[config.mk]
export PLATFORM = asap7
export DESIGN_NAME = stream_src_rand_flat
export DESIGN_NICKNAME = d
export VERILOG_FILES = /design/src/rtl/stream_src_rand_if.sv /design/src/rtl/stream_src_rand.sv /design/src/flat_wrapper.sv
export SDC_FILE = /design/constraint.sdc
export NUM_CORES = 1
export LEC_CHECK = 0
export BUFFER_PORTS_ARGS = -buffer_cell BUFx3_ASAP7_75t_R
export CORE_ASPECT_RATIO = 1.5
export CORE_MARGIN = 1
export CORE_UTILIZATION = 24
export CORNER = WC
export DETAILED_ROUTE_END_ITERATION = 8
export HOLD_SLACK_MARGIN = 10.0
export PLACE_DENSITY = 0.52
export REMOVE_ABC_BUFFERS = 1
export SLEW_MARGIN = 20
export SYNTH_ARGS = -nofsm -noshare
export SYNTH_HDL_FRONTEND = slang
export SYNTH_SLANG_ARGS = --single-unit
[constraint.sdc]
# times in ps, capacitances in fF
create_clock -name clk -period 900 [get_ports clk]
set_input_delay 135 -clock clk [delete_from_list [all_inputs] [get_ports clk]]
set_output_delay 135 -clock clk [all_outputs]
set_load 3 [all_outputs]
[src/rtl/stream_src_rand_if.sv]
// Valid/ready stream bundle for stream_src_rand: valid, ready, last, data.
interface stream_src_rand_if #(
  parameter int DATA_W = 8
) ();
  logic              valid;
  logic              ready;
  logic              last;
  logic [DATA_W-1:0] data;

  modport master (output valid, output last, output data, input ready);
  modport slave  (input valid, input last, input data, output ready);
endinterface

[src/rtl/stream_src_rand.sv]
// Pseudo-random valid/ready stream source with packetised beats.
// A single 32-bit Galois LFSR, stepped once per beat draw, supplies the
// random data and inter-beat gaps, so a run is repeatable from SEED.
// Optional macro SRC_RAND_STATS_EN adds saturating pkt_cnt/stall_cnt outputs.
//
// state  | meaning
// IDLE   | no packet active; waits for en to start one
// GAP    | beat drawn; counting down random idle cycles before it is offered
// SEND   | valid=1; beat held until the sink takes it
module stream_src_rand #(
  parameter int          DATA_W    = 8,
  parameter int          DELAY_W   = 3,
  parameter int          PKT_LEN_W = 4,
  parameter logic [31:0] SEED      = 32'hACE12345
) (
  input  logic                 clk,
  input  logic                 rst,
  input  logic                 en,
  input  logic [1:0]           mode,
  input  logic [PKT_LEN_W-1:0] pkt_len,
  stream_src_rand_if.master    src
`ifdef SRC_RAND_STATS_EN
  ,
  output logic [15:0]          pkt_cnt,
  output logic [15:0]          stall_cnt
`endif
);

  localparam logic [31:0]          SEED_EFF = (SEED == 32'h0) ? 32'h1 : SEED;
  localparam logic [31:0]          TAPS     = 32'h80200003;
  localparam logic [PKT_LEN_W-1:0] LEN_ONE  = PKT_LEN_W'(1);
  localparam logic [DELAY_W-1:0]   GAP_ONE  = DELAY_W'(1);

  typedef enum logic [1:0] {S_IDLE, S_GAP, S_SEND} state_t;

  state_t               state_q, state_d;
  logic [31:0]          lfsr_q, lfsr_d;
  logic [DATA_W-1:0]    inc_q, inc_d;
  logic [DATA_W-1:0]    data_q, data_d;
  logic [PKT_LEN_W-1:0] idx_q, idx_d;
  logic [PKT_LEN_W-1:0] len_q, len_d;
  logic [1:0]           mode_q, mode_d;
  logic [DELAY_W-1:0]   gap_q, gap_d;

  logic [31:0]          lfsr_step;
  logic                 handshake;
  logic                 is_last;
  logic                 start;
  logic                 draw;
  logic [1:0]           draw_mode;
  logic [DATA_W-1:0]    draw_data;
  logic [DELAY_W-1:0]   draw_gap;

  // Beat draw: a new packet takes mode from the input, later beats from the latch.
  always_comb begin
    lfsr_step = lfsr_q[0] ? ((lfsr_q >> 1) ^ TAPS) : (lfsr_q >> 1);
    handshake = (state_q == S_SEND) && src.ready;
    is_last   = (idx_q == (len_q - LEN_ONE));
    start     = ((state_q == S_IDLE) && en) || (handshake && is_last && en);
    draw      = start || (handshake && !is_last);
    draw_mode = start ? mode : mode_q;
    draw_data = draw_mode[0] ? inc_q : lfsr_step[DATA_W-1:0];
    draw_gap  = draw_mode[1] ? '0 : lfsr_step[31 -: DELAY_W];
  end

  // Next-state logic.
  always_comb begin
    state_d = state_q;
    case (state_q)
      S_IDLE: if (draw) state_d = (draw_gap == '0) ? S_SEND : S_GAP;
      S_GAP:  if (gap_q == GAP_ONE) state_d = S_SEND;
      S_SEND: begin
        if (draw)           state_d = (draw_gap == '0) ? S_SEND : S_GAP;
        else if (handshake) state_d = S_IDLE;
      end
      default: state_d = S_IDLE;
    endcase
  end

  // Datapath updates: LFSR, counters and beat registers change only on a draw.
  always_comb begin
    lfsr_d = lfsr_q;
    inc_d  = inc_q;
    data_d = data_q;
    idx_d  = idx_q;
    len_d  = len_q;
    mode_d = mode_q;
    gap_d  = gap_q;
    if (state_q == S_GAP) gap_d = gap_q - GAP_ONE;
    if (draw) begin
      lfsr_d = lfsr_step;
      inc_d  = inc_q + DATA_W'(1);
      data_d = draw_data;
      gap_d  = draw_gap;
      idx_d  = idx_q + LEN_ONE;
    end
    if (start) begin
      mode_d = mode;
      len_d  = (pkt_len == '0) ? LEN_ONE : pkt_len;
      idx_d  = '0;
    end
  end

  // State and datapath registers.
  always_ff @(posedge clk or posedge rst) begin
    if (rst) begin
      state_q <= S_IDLE;
      lfsr_q  <= SEED_EFF;
      inc_q   <= '0;
      data_q  <= '0;
      idx_q   <= '0;
      len_q   <= LEN_ONE;
      mode_q  <= '0;
      gap_q   <= '0;
    end else begin
      state_q <= state_d;
      lfsr_q  <= lfsr_d;
      inc_q   <= inc_d;
      data_q  <= data_d;
      idx_q   <= idx_d;
      len_q   <= len_d;
      mode_q  <= mode_d;
      gap_q   <= gap_d;
    end
  end

  // Stream outputs decoded from state; last is qualified by valid.
  always_comb begin
    src.valid = (state_q == S_SEND);
    src.last  = (state_q == S_SEND) && is_last;
    src.data  = data_q;
  end

`ifdef SRC_RAND_STATS_EN
  logic [15:0] pkt_cnt_q, pkt_cnt_d;
  logic [15:0] stall_cnt_q, stall_cnt_d;

  // Saturating counters: completed packets and stalled valid cycles.
  always_comb begin
    pkt_cnt_d   = pkt_cnt_q;
    stall_cnt_d = stall_cnt_q;
    if (handshake && is_last && (pkt_cnt_q != 16'hFFFF))
      pkt_cnt_d = pkt_cnt_q + 16'd1;
    if ((state_q == S_SEND) && !src.ready && (stall_cnt_q != 16'hFFFF))
      stall_cnt_d = stall_cnt_q + 16'd1;
  end

  // Statistics registers.
  always_ff @(posedge clk or posedge rst) begin
    if (rst) begin
      pkt_cnt_q   <= '0;
      stall_cnt_q <= '0;
    end else begin
      pkt_cnt_q   <= pkt_cnt_d;
      stall_cnt_q <= stall_cnt_d;
    end
  end

  assign pkt_cnt   = pkt_cnt_q;
  assign stall_cnt = stall_cnt_q;
`endif

endmodule

[src/flat_wrapper.sv]
// flat-port wrapper written by rule: the top's interface ports become plain ports
module stream_src_rand_flat 
#(
  parameter int          DATA_W    = 8,
  parameter int          DELAY_W   = 3,
  parameter int          PKT_LEN_W = 4,
  parameter logic [31:0] SEED      = 32'hACE12345
)
  (clk, rst, en, mode, pkt_len, src_valid, src_last, src_data, src_ready);
  stream_src_rand_if #(.DATA_W(DATA_W)) src_i ();
  input  logic clk;
  input  logic rst;
  input  logic en;
  input  logic [1:0] mode;
  input  logic [PKT_LEN_W-1:0] pkt_len;
  output wire logic [$bits(src_i.valid)-1:0] src_valid;
  output wire logic [$bits(src_i.last)-1:0] src_last;
  output wire logic [$bits(src_i.data)-1:0] src_data;
  input wire logic [$bits(src_i.ready)-1:0] src_ready;
  assign src_valid = src_i.valid;
  assign src_last = src_i.last;
  assign src_data = src_i.data;
  assign src_i.ready = src_ready;
  stream_src_rand #(.DATA_W(DATA_W), .DELAY_W(DELAY_W), .PKT_LEN_W(PKT_LEN_W), .SEED(SEED)) u_core (.clk(clk), .rst(rst), .en(en), .mode(mode), .pkt_len(pkt_len), .src(src_i));
endmodule
==> results of run 1 <==
synth_stat cells (all sizes together), types with 4 or more instances:
master / n / area share, %
DFFASRHQN: 63 / 50
AO21: 4 / 0.73
NOR2: 9 / 1.7
XOR2: 10 / 3.4
AND3: 8 / 1.5
XNOR2: 10 / 3.4
INV: 30 / 2.8
OR4: 10 / 2.1
BUF: 23 / 4.3
AO32: 4 / 0.98
NAND2: 19 / 3.6
OR3: 8 / 1.5
OA21: 11 / 2.4
AND2: 36 / 6.6
AOI221: 4 / 1.7
OAI21: 6 / 1.5
AOI21: 26 / 6.4
OA211: 12 / 2.9
kinds of logic (layout without fill, tap and decap cells):
logic type	Yosys count	in the layout	synth area share, %
AOI/OAI and AO/OA	70	70	17.5
xor gates and xnor gates	20	20	6.79
buffers and inverters	53	66	7.07
DFF	63	63	50.1
other	1	63	0.0918
and+or+nand+nor	95	95	18.5
metal layers:
metal,track usage [%],up-vias,share of wire (%)
M6,0,0,0
M1,-,1077,-
M5,1.64,0,3.1
M3,8.10,81,52
M7,0,-,0
M4,1.44,25,5.1
M2,8.02,1653,39
sequential cells by signal, summed over array words and instances (netlist names):
name and count:
u_core.idx_q 4, u_core.inc_q 8, u_core.lfsr_q 32, u_core.src.data 8, u_core.mode_q 2, u_core.state_q 2, u_core.len_q 4, u_core.gap_q 3
stage by stage:
stage	hold slack, ps	util (%)
floorplan	79.4	-
global placement	81.0	27.7
detailed placement	82.0	27.7
CTS	75.1	28.5
global route	72.3	28.5
finish	76.7	28.5
layout make-up:
type | instances | area share (%)
timing repair buffer | 22 | 3.49
multi-input combinational | 185 | 36.6
sequential | 63 | 43.0
inverter | 30 | 2.41
tie | 63 | 4.96
clock buffer | 14 | 2.91
tap | 126 | 6.61
report_power, final:
group,internal (mW),switching [mW],leakage (nW),total [mW]
sequential,0.105,0.0265,171,0.132
combinational,0.0694,0.0697,286,0.139
clock,0.0251,0.0210,27.6,0.0461
total,0.200,0.117,484,0.318
path summary, 6_finish.rpt:
check | startpoint | to | slack [ps] | depth (start not counted)
max | u_core.idx_q[3] | src_last | 306 | 5
max reg2reg | u_core.idx_q[3] | u_core.inc_q[4] | 362 | 7
min reg2reg | u_core.lfsr_q[12] | u_core.lfsr_q[11] | 77 | 1
min in group asynchronous | rst | u_core.lfsr_q[24] | 88 | 2
min | u_core.lfsr_q[12] | u_core.lfsr_q[11] | 77 | 1
max in group asynchronous | rst | u_core.lfsr_q[6] | 621 | 3
==> impl_metrics.csv, run 1 <==
group,metric,value,unit
status,outcome,"completed",
clock_tree,cts.root.buffer_cell,"BUFx4_ASAP7_75t_R",
placement,numPortBuffers,19,
setup_path,crit_path_top_delay_cell,"DFFASRHQNx1_ASAP7_75t_R",
final_layout,area_delta_synth_final,16.6,%
drt,dr_wl_m3,397,µm
drt,dr_total_vias,2836,
clock_tree,clk_pin_slew,29,ps
setup_path,critical_path_peak_fanout,4,
setup_path,required_time_reported_for_the_critical_path_endpoint,765,ps
power_and_ir_drop,leakage,484,nW
final_layout,final-seq-area,23.9,µm²
placement,post-dp-hpwl,523,µm
clock_tree,worst_skew_late_latency,88,ps
global_routing,overflow,0,
drt,drt-total-wl,762,µm
timing,timing.clock.skew,5.26,ps
yosys,synth_flop_cell,"DFFASRHQNx1_ASAP7_75t_R",
drt,number_of_remaining_drc_errors,0,
setup_path,worst-path-buf-inv,1,
timing,max_freq,1.68,GHz
final_layout,multi_input_area,20.4,µm²
timing,hold_violations,0,
yosys,async_reset_ff_share,100,%
worst_hold_path,class_of_the_most_critical_hold_timing_path,"register to register",
global_routing,first_global_vias,2746,
floorplan,num_io_pins,20,
clock_tree,post_cts.repair.setup_buffers,0,
setup_path,crit_arrival,459,ps
drt,dr.pass1.iters,3,
setup_path,cpLargestDelayFamily,"XOR/XNOR gates",
power_and_ir_drop,power.density,5710,nW/µm²
final_layout,layout.filler_cells,893,
timing,drv_slew,0,
final_layout,top_library_cells_by_usage_in_the_layout_fill_and_taps_aside,"DFFASRHQNx1_ASAP7_75t_R (63), TIEHIx1_ASAP7_75t_R (63), AND2x2_ASAP7_75t_R (36), INVx1_ASAP7_75t_R (29), AOI21x1_ASAP7_75t_R (26)",
flow_run,max_cap_viol_count,0,
timing,rsz0062_at_grt,"no",
placement,postPlaceCellArea,54.0,µm²
placement,place.gp.congestion,0.494,
timing,final.setup.tns,0,ps
setup_path,critical_path.max_stage_delay,112,ps
setup_path,timing.critical_path.from_type,"register",
drt,routed_via_density,5.64,
timing,max_slew.worst_pin.slew,197,ps
clock_tree,htreeDepth,3,
yosys,ys_warn_count,1,
drt,first_iter_violations,89,
timing,final.min_clock_period,594,ps
clock_tree,clock_tree.buffer_depth,2,
timing,period_share,66.0,%
power_and_ir_drop,fin_total_pwr,318,µW
floorplan,dieHeight,19.3,µm
yosys,synth_seq_cells,63,
drt,wire_length_the_detailed_router_placed_on_m2,300,µm
yosys,yosysSeqAreaShare,50.1,%
final_layout,final_cell_count_no_fill,503,
yosys,synth_area_per_cell,0.158,µm²
setup_path,timing.critical_path.cells,"XOR2x2 -> XNOR2x2 -> OA211x2 -> AND2x2 -> BUFx3",
setup_path,critical_path.endpoint_type,"output port",
final_layout,final_design_area_no_fill,55.6,µm²
global_routing,grt_util_all_layers,3.92,%
final_layout,fin_nets,384,
drt,detail-route-antenna-nets,0,
timing,slew-limit-headroom,38.5,%
floorplan,placeableCoreArea,195,µm²
clock_tree,cts_tree,"built",
floorplan,die_footprint,260,µm²
yosys,mappedNetlistArea,47.7,µm²
setup_path,worstSetupPathType,"register to output port",
global_routing,grt_max_degree,59,
global_routing,wire_length_of_the_first_global_routing_pass,1.29,mm
placement,pre_cts_ws,364,ps
floorplan,horizontal_die_dimension,13.5,µm
clock_tree,clock-sinks,63,
timing,final-setup-viol-count,0,
floorplan,initial_utilization,24.5,%
drt,m4RoutedLength,39,µm
timing,setup_ws_final,306,ps
floorplan,placement_rows,63,
final_layout,layout-drive-gt1-share,31.6,%
clock_tree,cts_made_buffers,9,
final_layout,num_antenna_cells,0,
clock_tree,cts-resized-gates,0,
yosys,synthDistinctLibCells,30,
power_and_ir_drop,ir_worst_vdd,1.77,mV
drt,avgRoutedWirePerCell,1.51,µm
clock_tree,post_cts_hold_buffer_count,0,
yosys,netlist_instances,302,
placement,total_instance_count_after_detailed_placement,489,
Note: power is estimated with default switching activity, not from simulation.
==> inputs of run 2 (changes only) <==
--- a/config.mk
+++ b/config.mk
@@ -12,7 +12,7 @@
 export CORNER = WC
 export DETAILED_ROUTE_END_ITERATION = 8
 export HOLD_SLACK_MARGIN = 10.0
-export PLACE_DENSITY = 0.52
+export PLACE_DENSITY = 0.53
 export REMOVE_ABC_BUFFERS = 1
 export SLEW_MARGIN = 20
 export SYNTH_ARGS = -nofsm -noshare
==> constraint.sdc (replaced) <==
# times in ps, capacitances in fF
create_clock -name clk -period 476 [get_ports clk]
set_input_delay 71.4 -clock clk [delete_from_list [all_inputs] [get_ports clk]]
set_output_delay 71.4 -clock clk [all_outputs]
set_load 3 [all_outputs]
==> run 2 against run 1 <==
Die area unchanged. Combinational power increased by 140%. Via count increased by 5.6%. Register-to-register slack got worse by 390 ps. Wire length increased by 5.1%. Final area increased by 8.4%. The run now ends with negative setup slack unresolved. Clock power increased by 110%. Total power increased by 110%. Hold slack got worse by 57 ps. Cell count increased by 9.1%. Critical path depth increased by 3.
==> impl_metrics.csv, run 2 (synthesized netlist as in run 1, its figures left out) <==
group,metric,value,unit
status,outcome,"complete, but fails checks",
status,violations,"negative setup slack",
timing,rsz0062_at_grt,"yes",
timing,fin_hold_ws,19.4,ps
timing,slew-limit-headroom,53.0,%
setup_path,critical_path.endpoint_type,"register",
floorplan,die_footprint,260,µm²
timing,max_freq,1.99,GHz
timing,setup_ws_final,-26.4,ps
timing,timing.clock.skew,5.74,ps
clock_tree,cts_tree,"built",
global_routing,overflow,0,
final_layout,num_antenna_cells,0,
power_and_ir_drop,leakage,574,nW
clock_tree,clock_tree.buffer_depth,2,
setup_path,critical_path_peak_fanout,7,
drt,dr.pass1.iters,2,
final_layout,final_design_area_no_fill,60.2,µm²
final_layout,layout-drive-gt1-share,39.2,%
placement,place.gp.congestion,0.493,
clock_tree,cts_made_buffers,9,
flow_run,max_cap_viol_count,0,
setup_path,required_time_reported_for_the_critical_path_endpoint,539,ps
timing,final.setup.tns,-248,ps
power_and_ir_drop,ir_worst_vdd,2.34,mV
drt,wire_length_the_detailed_router_placed_on_m2,308,µm
floorplan,num_io_pins,20,
floorplan,placement_rows,63,
timing,period_share,106,%
drt,avgRoutedWirePerCell,1.46,µm
final_layout,largest_register,"u_core.lfsr_q",
timing,max_slew.worst_pin.slew,150,ps
placement,postPlaceCellArea,56.3,µm²
floorplan,dieHeight,19.3,µm
global_routing,wire_length_of_the_first_global_routing_pass,1.37,mm
clock_tree,cts.root.buffer_cell,"BUFx4_ASAP7_75t_R",
timing,final-setup-viol-count,14,
floorplan,placeableCoreArea,195,µm²
drt,m4RoutedLength,33,µm
clock_tree,worst_skew_late_latency,90,ps
global_routing,first_global_vias,2957,
clock_tree,clock-sinks,63,
drt,dr_wl_m3,436,µm
floorplan,horizontal_die_dimension,13.5,µm
placement,post-dp-hpwl,598,µm
timing,drv_slew,0,
drt,number_of_remaining_drc_errors,0,
clock_tree,htreeDepth,3,
drt,drt-total-wl,801,µm
setup_path,worstSetupPathType,"register to register",
drt,routed_via_density,5.46,
timing,final.min_clock_period,502,ps
floorplan,initial_utilization,24.5,%
global_routing,grt_max_degree,29,
clock_tree,clk_pin_slew,32,ps
timing,hold_violations,0,
final_layout,finish.utilization,30.9,%
setup_path,crit_arrival,566,ps
placement,numPortBuffers,19,
final_layout,area_delta_synth_final,26.4,%
worst_hold_path,class_of_the_most_critical_hold_timing_path,"input pin to register",
power_and_ir_drop,power.density,11100,nW/µm²
drt,detail-route-antenna-nets,0,
drt,dr_total_vias,2995,
final_layout,number_of_flip_flops_under_the_largest_register_name,32,
setup_path,timing.critical_path.from_type,"register",
drt,top_signal_layer_used,"M5",
final_layout,fin_nets,428,
final_layout,top_library_cells_by_usage_in_the_layout_fill_and_taps_aside,"DFFASRHQNx1_ASAP7_75t_R (63), TIEHIx1_ASAP7_75t_R (63), AND2x2_ASAP7_75t_R (35), BUFx2_ASAP7_75t_R (33), INVx1_ASAP7_75t_R (29)",
global_routing,grt_util_all_layers,4.13,%
drt,first_iter_violations,42,
## run 2: worst paths after layout
kind	startpoint	endpoint	slack, ps	cells after the start
setup / recovery	u_core.len_q[1]	u_core.inc_q[7]	-26	8
setup reg to reg	u_core.len_q[1]	u_core.inc_q[7]	-26	8
min in group asynchronous	rst	u_core.lfsr_q[28]	32	3
hold / removal	src_ready	u_core.state_q[1]	19	3
hold reg to reg	u_core.lfsr_q[18]	u_core.lfsr_q[17]	77	1
max in group asynchronous	rst	u_core.len_q[0]	292	4
## run 2: stage by stage
| step | total power [mW] | setup slack [ps] | std cells |
|---|---|---|---|
| 2_1_floorplan | 0.477 | -196 | 341 |
| 3_3_place_gp | 0.546 | -6.86 | 514 |
| 3_5_place_dp | 0.548 | -10.6 | 514 |
| 4_1_cts | 0.659 | -32.0 | 538 |
| 5_1_grt | 0.700 | -43.4 | 549 |
| 6_report | 0.670 | -26.4 | 549 |
## run 2: repair_timing
item / 4_1_cts / 5_1_grt
endpoints found under the setup margin: 11 / 53
endpoints found under the hold margin: 16 / 3
pin swaps: 12 / 4
hold buffers: 1 / 3
setup buffers: 8 / 8
resized for setup: 6 / 7
## run 2: routing by layer
metal	GRT usage, %	vias up
M4	1.41	21
M1	-	1167
M2	8.33	1727
M3	8.85	80
M6	0	0
M7	0	-
M5	1.51	0
## run 2: area by class of cell
cell class,instances,area (µm²)
Tie cell,63,2.76
Timing Repair Buffer,66,6.27
Tap cell,126,3.67
Clock buffer,13,1.60
Sequential cell,63,23.9
Clock inverter,3,0.262
Inverter,30,1.34
Multi-Input combinational cell,185,20.4
Fill cell,897,135
## run 2: worst max-delay path, stage by stage (launching register included)
cell and delay, ps:
DFFASRHQNx1_ASAP7_75t_R 112, AND3x1_ASAP7_75t_R 52, XNOR2x2_ASAP7_75t_R 57, BUFx2_ASAP7_75t_R 35
NAND2x2_ASAP7_75t_R 24, OAI21x1_ASAP7_75t_R 37, BUFx6f_ASAP7_75t_R 43, OR4x1_ASAP7_75t_R 61
XOR2x2_ASAP7_75t_R 52
## run 2: power by group
group	internal, mW	total, mW	switching [mW]
Combinational	0.179	0.330	0.151
Sequential	0.199	0.243	0.0436
Clock	0.0513	0.0964	0.0451
Total	0.429	0.670	0.240
==> inputs of run 3 (changes only) <==
--- a/config.mk
+++ b/config.mk
@@ -12,7 +12,7 @@
 export CORNER = WC
 export DETAILED_ROUTE_END_ITERATION = 8
 export HOLD_SLACK_MARGIN = 10.0
-export PLACE_DENSITY = 0.53
+export PLACE_DENSITY = 0.52
 export REMOVE_ABC_BUFFERS = 1
 export SLEW_MARGIN = 20
 export SYNTH_ARGS = -nofsm -noshare
==> constraint.sdc (replaced) <==
# times in ps, capacitances in fF
create_clock -name clk -period 610 [get_ports clk]
set_input_delay 91.5 -clock clk [delete_from_list [all_inputs] [get_ports clk]]
set_output_delay 91.5 -clock clk [all_outputs]
set_load 3 [all_outputs]
==> run 3 against run 2 <==
The flow now finishes without violations. Wire length grew 2.5%. First-iteration DRC count grew 69%. Via count shrank 5.0%. Combinational power shrank 35%. Die area is the same. Setup slack gained 82 ps. Critical endpoint is now src_last.
==> impl_metrics.csv, run 3 (synthesized netlist as in run 1, its figures left out) <==
group,metric,value,unit
clock_tree,cts_made_buffers,9,
setup_path,critical_path.max_stage_delay,112,ps
timing,rsz0062_at_grt,"no",
worst_hold_path,class_of_the_most_critical_hold_timing_path,"input pin to register",
clock_tree,post_cts_hold_buffer_count,0,
final_layout,num_antenna_cells,0,
placement,place.gp.congestion,0.499,
floorplan,placement_rows,63,
drt,number_of_remaining_drc_errors,0,
setup_path,crit_path_end,"src_last",
global_routing,grt_max_degree,41,
final_layout,fin_nets,388,
final_layout,number_of_flip_flops_under_the_largest_register_name,32,
power_and_ir_drop,leakage,501,nW
drt,first_iter_violations,71,
clock_tree,cts_tree,"built",
global_routing,wire_length_of_the_first_global_routing_pass,1.36,mm
timing,final.min_clock_period,554,ps
final_layout,finish.utilization,29.0,%
final_layout,largest_register,"u_core.lfsr_q",
timing,period_share,90.9,%
timing,final-setup-viol-count,0,
setup_path,origin_of_the_critical_flop_to_flop_path,"u_core.len_q[1]",
setup_path,crit_path_top_delay_cell,"DFFASRHQNx1_ASAP7_75t_R",
floorplan,initial_utilization,24.5,%
setup_path,worst_r2r_path_depth,6,
timing,max_slew.worst_pin.slew,196,ps
drt,detail-route-antenna-nets,0,
clock_tree,cts-resized-gates,0,
timing,slew-limit-headroom,38.7,%
status,outcome,"completed",
drt,dr.pass1.iters,2,
worst_hold_path,min_from,"pkt_len[3]",
final_layout,top_library_cells_by_usage_in_the_layout_fill_and_taps_aside,"DFFASRHQNx1_ASAP7_75t_R (63), TIEHIx1_ASAP7_75t_R (63), AND2x2_ASAP7_75t_R (36), INVx1_ASAP7_75t_R (29), AOI21x1_ASAP7_75t_R (26)",
drt,drt-total-wl,821,µm
global_routing,grt_util_all_layers,4.14,%
clock_tree,worst_skew_late_latency,91,ps
clock_tree,htreeDepth,3,
final_layout,final_design_area_no_fill,56.4,µm²
global_routing,first_global_vias,2755,
global_routing,overflow,0,
setup_path,timing.critical_path.from_type,"register",
setup_path,timing.critical_path.cells,"XOR2x2 -> XNOR2x2 -> OA211x2 -> AND2x2 -> BUFx3",
final_layout,final_cell_count_no_fill,508,
power_and_ir_drop,ir_worst_vdd,1.62,mV
final_layout,layout-drive-gt1-share,32.5,%
timing,timing.clock.skew,7.40,ps
drt,routed_via_density,5.60,
clock_tree,clock-sinks,63,
placement,postPlaceCellArea,54.5,µm²
clock_tree,cts.root.buffer_cell,"BUFx4_ASAP7_75t_R",
drt,avgRoutedWirePerCell,1.62,µm
timing,max_freq,1.80,GHz
setup_path,critical_path.endpoint_type,"output port",
setup_path,crit_path_start,"u_core.len_q[3]",
drt,dr_total_vias,2846,
final_layout,area_delta_synth_final,18.4,%
timing,drv_slew,0,
placement,numPortBuffers,19,
clock_tree,clk_pin_slew,34,ps
setup_path,required_time_reported_for_the_critical_path_endpoint,519,ps
floorplan,num_io_pins,20,
floorplan,dieHeight,19.3,µm
clock_tree,post_cts.repair.setup_buffers,0,
timing,hold_violations,0,
power_and_ir_drop,power.density,8620,nW/µm²
setup_path,critical_path_peak_fanout,4,
setup_path,worstSetupPathType,"register to output port",
setup_path,reg_to_reg_slack_setup,76,ps
power_and_ir_drop,fin_total_pwr,487,µW
floorplan,horizontal_die_dimension,13.5,µm
setup_path,rr_endpoint,"u_core.src.data[7]",
clock_tree,clock_tree.buffer_depth,2,
floorplan,die_footprint,260,µm²
floorplan,placeableCoreArea,195,µm²
placement,total_instance_count_after_detailed_placement,493,
flow_run,max_cap_viol_count,0,
placement,post-dp-hpwl,573,µm
setup_path,crit_arrival,463,ps
run 3: layout make-up:
cell class	count	area, µm²
clock buffer	14	1.85
inverter	30	1.34
fill	862	138
sequential	63	23.9
tie	63	2.76
timing repair buffer	26	2.46
multi-input combinational	185	20.4
tap	126	3.67
clock inverter	1	0.0875
run 3: power by group:
part	internal, mW	switching (mW)
sequential	0.155	0.0373
combinational	0.107	0.107
clock	0.0449	0.0341
total	0.307	0.179
run 3: worst min-delay path by stage:
| stage | cells past startpoint | slack, ps | to |
|---|---|---|---|
| 2_1_floorplan | 1 | 79 | u_core.lfsr_q[9] |
| 3_3_place_gp | 1 | 81 | u_core.lfsr_q[13] |
| 3_5_place_dp | 1 | 82 | u_core.lfsr_q[13] |
| 4_1_cts | 2 | 28 | u_core.len_q[3] |
| 5_1_grt | 2 | 24 | u_core.len_q[3] |
| 6_report | 2 | 31 | u_core.len_q[3] |
run 3: through the flow:
stage | hold slack [ps] | worst slack [ps] | setup TNS (ps)
finish | 31.2 | 55.8 | 0
global route | 23.8 | 38.7 | 0
CTS | 28.4 | 50.2 | 0
detailed placement | 82.5 | 73.8 | 0
global placement | 81.2 | 77.9 | 0
floorplan | 79.4 | -61.7 | -443
run 3: layer usage:
layer	GRT usage, %	vias to the layer above	wire [µm]
M7	0	-	0
M6	0	0	0
M5	1.57	0	24
M4	1.33	20	40
M3	8.49	78	434
M2	8.85	1661	322
M1	-	1087	-
run 3: worst max-delay path: cells and delay by family, from the launching register on:
kind	cells	cell delay, ps
XOR/XNOR	2	122
buffers and inverters	1	31
flip-flops	1	112
AND/OR/NAND/NOR	1	37
AO/OA/AOI/OAI	1	68
